$ cat src/rtl/argmax_label.sv
// argmax_label
// Picks the highest-scoring class channel for every pixel using a registered
// pairwise-compare tree. Enable and coordinates travel alongside the tree so
// every output is aligned. A per-class histogram of the winning labels is kept
// for each frame and published at frame end.
module argmax_label #(
  parameter int W_WIDTH   = -1,
  parameter int W_HEIGHT  = -1,
  parameter int INT_BITW  = -1,
  parameter int FRAC_BITW = -1,
  parameter int UNITS     = -1,
  parameter int CNT_BITW  = 20,
  // Parameters left at their -1 sentinel fall back to minimal legal widths,
  // so the module still elaborates on its own.
  localparam int UNITS_C    = (UNITS < 1) ? 1 : UNITS,
  localparam int FIXED_BITW = (INT_BITW + FRAC_BITW < 1) ? 1 : INT_BITW + FRAC_BITW,
  localparam int H_BITW     = (W_WIDTH < 2) ? 1 : $clog2(W_WIDTH),
  localparam int V_BITW     = (W_HEIGHT < 2) ? 1 : $clog2(W_HEIGHT),
  localparam int L_BITW     = (UNITS_C < 2) ? 1 : $clog2(UNITS_C)
) (
  input  logic                           clock,
  input  logic                           n_rst,
  input  logic                           in_enable,
  input  logic [FIXED_BITW*UNITS_C-1:0]  in_pixels,
  input  logic [V_BITW-1:0]              in_vcnt,
  input  logic [H_BITW-1:0]              in_hcnt,
  output logic                           out_enable,
  output logic [L_BITW-1:0]              out_label,
  output logic [FIXED_BITW-1:0]          out_score,
  output logic [V_BITW-1:0]              out_vcnt,
  output logic [H_BITW-1:0]              out_hcnt,
  output logic                           hist_valid,
  output logic [CNT_BITW*UNITS_C-1:0]    hist
);

  localparam int LEVELS  = $clog2(UNITS_C);
  localparam int LATENCY = LEVELS + 1;

  localparam logic [H_BITW-1:0]   H_LAST  = H_BITW'(W_WIDTH - 1);
  localparam logic [V_BITW-1:0]   V_LAST  = V_BITW'(W_HEIGHT - 1);
  localparam logic [CNT_BITW-1:0] CNT_MAX = '1;

  // Number of candidates alive after 'level' rounds of pairing.
  function automatic int node_count(input int level);
    return (UNITS_C + (1 << level) - 1) >> level;
  endfunction

  logic signed [FIXED_BITW-1:0] tree_score;
  logic        [L_BITW-1:0]     tree_label;

  // ---------------------------------------------------------------------------
  // Compare tree: one register stage per level.
  // ---------------------------------------------------------------------------
  for (genvar lv = 0; lv < LEVELS; lv++) begin : g_level
    localparam int N_IN  = node_count(lv);
    localparam int N_OUT = node_count(lv + 1);

    logic signed [FIXED_BITW-1:0] src_score [N_IN];
    logic        [L_BITW-1:0]     src_label [N_IN];

    if (lv == 0) begin : g_src_in
      for (genvar k = 0; k < N_IN; k++) begin : g_ch
        assign src_score[k] = $signed(in_pixels[k*FIXED_BITW +: FIXED_BITW]);
        assign src_label[k] = L_BITW'(k);
      end
    end else begin : g_src_prev
      for (genvar k = 0; k < N_IN; k++) begin : g_ch
        assign src_score[k] = g_level[lv-1].g_node[k].node_score;
        assign src_label[k] = g_level[lv-1].g_node[k].node_label;
      end
    end

    for (genvar j = 0; j < N_OUT; j++) begin : g_node
      logic signed [FIXED_BITW-1:0] node_score;
      logic        [L_BITW-1:0]     node_label;

      if (2*j + 1 < N_IN) begin : g_pair
        // Keep the lower-index operand unless the upper one is strictly larger.
        always_ff @(posedge clock or negedge n_rst) begin
          if (!n_rst) begin
            node_score <= '0;
            node_label <= '0;
          end else if (src_score[2*j+1] > src_score[2*j]) begin
            node_score <= src_score[2*j+1];
            node_label <= src_label[2*j+1];
          end else begin
            node_score <= src_score[2*j];
            node_label <= src_label[2*j];
          end
        end
      end else begin : g_pass
        // An unpaired candidate moves up one level unchanged.
        always_ff @(posedge clock or negedge n_rst) begin
          if (!n_rst) begin
            node_score <= '0;
            node_label <= '0;
          end else begin
            node_score <= src_score[2*j];
            node_label <= src_label[2*j];
          end
        end
      end
    end
  end

  if (LEVELS == 0) begin : g_flat
    assign tree_score = $signed(in_pixels[FIXED_BITW-1:0]);
    assign tree_label = '0;
  end else begin : g_root
    assign tree_score = g_level[LEVELS-1].g_node[0].node_score;
    assign tree_label = g_level[LEVELS-1].g_node[0].node_label;
  end

  // Final output register for the winning label and score.
  always_ff @(posedge clock or negedge n_rst) begin
    if (!n_rst) begin
      out_label <= '0;
      out_score <= '0;
    end else begin
      out_label <= tree_label;
      out_score <= tree_score;
    end
  end

  // ---------------------------------------------------------------------------
  // Side-band delay line, same depth as the tree plus output register.
  // primed_pipe marks output slots that hold real post-reset input.
  // ---------------------------------------------------------------------------
  logic              en_pipe     [LATENCY];
  logic              primed_pipe [LATENCY];
  logic [V_BITW-1:0] vcnt_pipe   [LATENCY];
  logic [H_BITW-1:0] hcnt_pipe   [LATENCY];

  // Shift enable, coordinates and the primed marker along with the tree.
  always_ff @(posedge clock or negedge n_rst) begin
    if (!n_rst) begin
      for (int i = 0; i < LATENCY; i++) begin
        en_pipe[i]     <= 1'b0;
        primed_pipe[i] <= 1'b0;
        vcnt_pipe[i]   <= '0;
        hcnt_pipe[i]   <= '0;
      end
    end else begin
      en_pipe[0]     <= in_enable;
      primed_pipe[0] <= 1'b1;
      vcnt_pipe[0]   <= in_vcnt;
      hcnt_pipe[0]   <= in_hcnt;
      for (int i = 1; i < LATENCY; i++) begin
        en_pipe[i]     <= en_pipe[i-1];
        primed_pipe[i] <= primed_pipe[i-1];
        vcnt_pipe[i]   <= vcnt_pipe[i-1];
        hcnt_pipe[i]   <= hcnt_pipe[i-1];
      end
    end
  end

  assign out_enable = en_pipe[LATENCY-1];
  assign out_vcnt   = vcnt_pipe[LATENCY-1];
  assign out_hcnt   = hcnt_pipe[LATENCY-1];

  // ---------------------------------------------------------------------------
  // Histogram. A frame is only published if its first position was seen
  // after reset, so a frame cut by reset never produces hist_valid.
  // ---------------------------------------------------------------------------
  logic [CNT_BITW-1:0] counts      [UNITS_C];
  logic [CNT_BITW-1:0] counts_next [UNITS_C];
  logic                seen_start;
  logic                frame_start;
  logic                frame_end;

  assign frame_start = primed_pipe[LATENCY-1] && (out_vcnt == '0) && (out_hcnt == '0);
  assign frame_end   = out_enable && (out_vcnt == V_LAST) && (out_hcnt == H_LAST);

  // Saturating increment of the counter belonging to the current label.
  always_comb begin
    for (int k = 0; k < UNITS_C; k++) begin
      counts_next[k] = counts[k];
      if (out_enable && (out_label == L_BITW'(k)) && (counts[k] != CNT_MAX)) begin
        counts_next[k] = counts[k] + CNT_BITW'(1);
      end
    end
  end

  // Accumulate per frame, publish and clear at frame end.
  always_ff @(posedge clock or negedge n_rst) begin
    if (!n_rst) begin
      for (int k = 0; k < UNITS_C; k++) begin
        counts[k] <= '0;
      end
      hist       <= '0;
      hist_valid <= 1'b0;
      seen_start <= 1'b0;
    end else begin
      hist_valid <= 1'b0;
      if (frame_start) begin
        seen_start <= 1'b1;
      end
      if (frame_end) begin
        for (int k = 0; k < UNITS_C; k++) begin
          counts[k] <= '0;
          if (seen_start) begin
            hist[k*CNT_BITW +: CNT_BITW] <= counts_next[k];
          end
        end
        hist_valid <= seen_start;
      end else begin
        for (int k = 0; k < UNITS_C; k++) begin
          counts[k] <= counts_next[k];
        end
      end
    end
  end

endmodule

$ cat config.mk
export PLATFORM = asap7
export DESIGN_NAME = argmax_label
export DESIGN_NICKNAME = d
export VERILOG_FILES = /design/src/rtl/argmax_label.sv
export SDC_FILE = /design/constraint.sdc
export NUM_CORES = 1
export LEC_CHECK = 0
export BUFFER_PORTS_ARGS = -buffer_cell BUFx2_ASAP7_75t_R
export CAP_MARGIN = 20
export CORE_MARGIN = 1
export CORE_UTILIZATION = 42
export CORNER = WC
export DETAILED_ROUTE_END_ITERATION = 16
export PLACE_DENSITY = 0.74
export RECOVER_POWER = 25
export SLEW_MARGIN = 20
export SYNTH_ARGS = -nofsm -noshare
export SYNTH_HDL_FRONTEND = slang
export SYNTH_SLANG_ARGS = --single-unit
$ cat constraint.sdc
# times in ps, capacitances in fF
create_clock -name clock -period 910 [get_ports clock]
set_input_delay 91 -clock clock [delete_from_list [all_inputs] [get_ports clock]]
set_output_delay 91 -clock clock [all_outputs]
set_load 3 [all_outputs]
==> key figures <==
Synthesis
  – Number of distinct library cells after synthesis: 29
  – Number of register bits inferred by synthesis: 47
  – Post-synthesis cell type with the largest combined area: DFFASRHQNx1_ASAP7_75t_R
  – Top flip-flop cell by instance count after synthesis: DFFASRHQNx1_ASAP7_75t_R
  – Leading cell types by count after synthesis: 47 x DFFASRHQNx1_ASAP7_75t_R, 39 x INVx1_ASAP7_75t_R, 28 x AND2x2_ASAP7_75t_R, 14 x AO21x1_ASAP7_75t_R, 12 x NOR2x1_ASAP7_75t_R
  – Synth top area share: 54.29%
  – Yosys Warn Count: 1
  – Leading cell type by number of instances after synthesis: DFFASRHQNx1_ASAP7_75t_R
  – Asr flop ratio synth: between 90% and 100%
  – Sequential element share of the synthesized area: 54.29%
  – Leading cell types by total area after synthesis: DFFASRHQNx1_ASAP7_75t_R 54%, AND2x2_ASAP7_75t_R 7.5%, INVx1_ASAP7_75t_R 5.2%
  – Post-Synthesis Cell Area: 32.82 sq um
  – Count of mapped cells out of synthesis: 220
  – Mean cell area of the mapped netlist: 0.1492 sq um

Power
  – Leakage dissipation: ~400 nW
  – Worst ir drop on vdd: 801.5 uV
  – Total design power: between 0.08 and 0.09 mW
  – Cell Pwr Density: 2252 mW/mm^2

Cells and area
  – Fraction of final layout cells sized beyond drive strength 1: 31.13%
  – Net total in the final layout: 307
  – Antenna diode instance count: 0
  – Layout-stage area growth over the synthesis result: 19.90%

Timing
  – Total count of max-transition violations in the final report: 0
  – Sum of negative setup slack: 0 ps
  – Highest clock rate: 2.005 GHz
  – Clock period minus worst slack: 498.7 ps
  – Final count of negative-setup-slack endpoints: 0
  – Max-Slew Margin vs Limit: 38.19%
  – RSZ-0062 raised after global routing: false
  – Setup skew after layout: 7.868 ps
  – Final Hold Violating Endpoints: 0
  – Final worst-path cycle share: 54.81%
  – Worst Max-Slew Pin Slew: between 150 and 200 ps

Worst setup path
  – Critical Path, Cell by Cell: OR4x1 > OR4x1 > OA211x2 > XNOR2x1 > AND2x2
  – Kind of critical path: flop to flop
  – Capturing element type of the critical path: flop
  – Element type at the critical path start: flop
  – Highest-delay cell along the critical path: DFFASRHQNx1_ASAP7_75t_R
  – Critical path's largest stage delay: 123 ps
  – Data required time at the worst endpoint: 965 ps
  – Critical path fanouts, max: 11
  – Critical path's most frequent cell: OR4x1_ASAP7_75t_R
  – WP data arrival: 554 ps

Die
  – Core Rows: 32
  – Count of boundary I/O pins: 32
  – Height of the die: 10.84 um
  – Floorplan die width: 10.84 um
  – Area of the die: 117.5 sq um
  – Area of the core: 76.05 sq um
  – Starting density of the core: 43.16%

Route
  – Number of vias per cell: around 5.7
  – Pre-Repair DR Iteration Count: 3
  – Post-detailed-route wirelength per cell: 1.440 um
  – Starting DRC count in detailed routing: 37
  – Post-detailed-routing wire length: 527 um
  – DRC violations left: 0
  – Detailed-route via count: around 2100
  – Detail Route Antenna Nets: 0

Global routing
  – Sum of overflow across all layers after global routing: 0
  – GR Util All Layers: 5.670%
  – Via count of the first global-routing pass: 1951
  – Maximum number of pins on one net before global-route repair: 25
  – Wire length of the first global-routing pass: 880 um

Clock tree
  – Clock latency of the later-clocked register in the worst-skew pair: between 80 and 90 ps
  – Clock-pin transition on the worst setup and hold timing paths: 59 ps
  – Deepest clock path buffer count: 2
  – CTS tree: done
  – Buffer count from post-CTS setup fixing: 0
  – H-tree Lvls: 2
  – Number of buffers added by the clock tree synthesis step: 5
  – Clock tree root driver cell: BUFx2_ASAP7_75t_R
  – CTS sink count: 47

Place
  – Placer congestion estimate: 0.5452
  – Post-DP HPWL: 387.7 um
  – Number of port buffers: 30

Min path
  – Tightest Hold Check Type: input port to asynchronous set/reset pin

Run
  – MaxCap Viol Count: 0

Run status
  – Result of the run: finished clean
layout by cell type (no fill, tap or decap), types with 3 or more instances in the layout:
| cell type | instances |
|---|---|
| TIEHIx1_ASAP7_75t_R | 48 |
| DFFASRHQNx1_ASAP7_75t_R | 47 |
| BUFx2_ASAP7_75t_R | 42 |
| INVx1_ASAP7_75t_R | 39 |
| AND2x2_ASAP7_75t_R | 28 |
| AO21x1_ASAP7_75t_R | 14 |
| NOR2x1_ASAP7_75t_R | 12 |
| OR4x1_ASAP7_75t_R | 11 |
| OA21x2_ASAP7_75t_R | 7 |
| NAND2x1_ASAP7_75t_R | 6 |
| OR3x1_ASAP7_75t_R | 6 |
| OA211x2_ASAP7_75t_R | 5 |
| OR2x2_ASAP7_75t_R | 4 |
| AOI21x1_ASAP7_75t_R | 4 |
| AND3x1_ASAP7_75t_R | 4 |
| XNOR2x1_ASAP7_75t_R | 4 |
| NOR3x1_ASAP7_75t_R | 3 |
| OAI21x1_ASAP7_75t_R | 3 |
final cells by class:
type | count | area (sq um)
Fill cell | 406 | 36.70
Tap cell | 64 | 1.866
Timing Repair Buffer | 36 | 2.624
Clock buffer | 8 | 0.7873
Multi-Input combinational cell | 123 | 12.41
Sequential cell | 47 | 17.82
Tie cell | 49 | 2.143
Inverter | 39 | 1.706
kinds of logic (layout without fill, tap and decap cells):
logic type             after synthesis  count (layout)  synth area share [%]
other                                2              49                0.2665
AND/OR/NAND/NOR                     79              79                 22.52
buffers and inverters               48              83                 7.641
AO/OA/AOI/OAI                       38              38                 12.17
XOR/XNOR                             6               6                 3.110
flip-flops                          47              47                 54.29
worst max-delay path: cells and delay by family, from the launching register on:
family / cells / cell delay, ps
flip-flops: 1 / 123
XOR/XNOR: 1 / 25
AO/OA/AOI/OAI: 1 / 82
AND/OR/NAND/NOR: 3 / 240
final timing paths:
check / start / end / slack, ps / depth (start not counted)
max: counts[10] / counts[1] / 411 / 5
min: n_rst / out_score / 24 / 1
max reg2reg: counts[10] / counts[1] / 411 / 5
min reg2reg: primed_pipe / seen_start / 73 / 1
max in group asynchronous: n_rst / counts[9] / 721 / 2
min in group clock: in_hcnt / out_hcnt / 25 / 2
per-stage QoR:
stage	hold slack (ps)	setup slack (ps)	instances	instance area, sq um	utilization [%]
floorplan	62.75	458.3	267	34.88	-
global placement	75.32	428.5	354	38.27	50.33
detailed placement	76.19	424.1	354	38.27	50.33
CTS	21.80	412.5	366	39.35	51.74
global route	15.79	396.0	366	39.35	51.74
finish	23.72	411.3	366	39.35	51.74
what timing repair did:
action / CTS / global route
endpoints found under the hold margin: 4 / 0
gates resized for setup: 0 / 0
hold buffers: 4 / 0
state kept, by name, indices dropped and copies added, names as in the netlist:
signal,cells
out_vcnt,1
out_score,1
out_enable,1
hist_valid,1
out_hcnt,1
primed_pipe,1
hist,20
seen_start,1
counts,20
where the power goes:
part | internal, mW | switching, mW
registers | 0.0383 | 0.00385
clock network | 0.0110 | 0.0138
logic | 0.00999 | 0.0113
layer usage:
layer  vias to the layer above  global-route usage (%)  wire length (um)
M1                         808                       -                 -
M2                        1156                   13.55               214
M3                          95                   10.65               247
M4                          18                   2.140                52
M5                           0                   1.597                12
M6                           0                       0                 0
M7                           -                       0                 0
No activity file was read; power rests on OpenSTA's default activity.
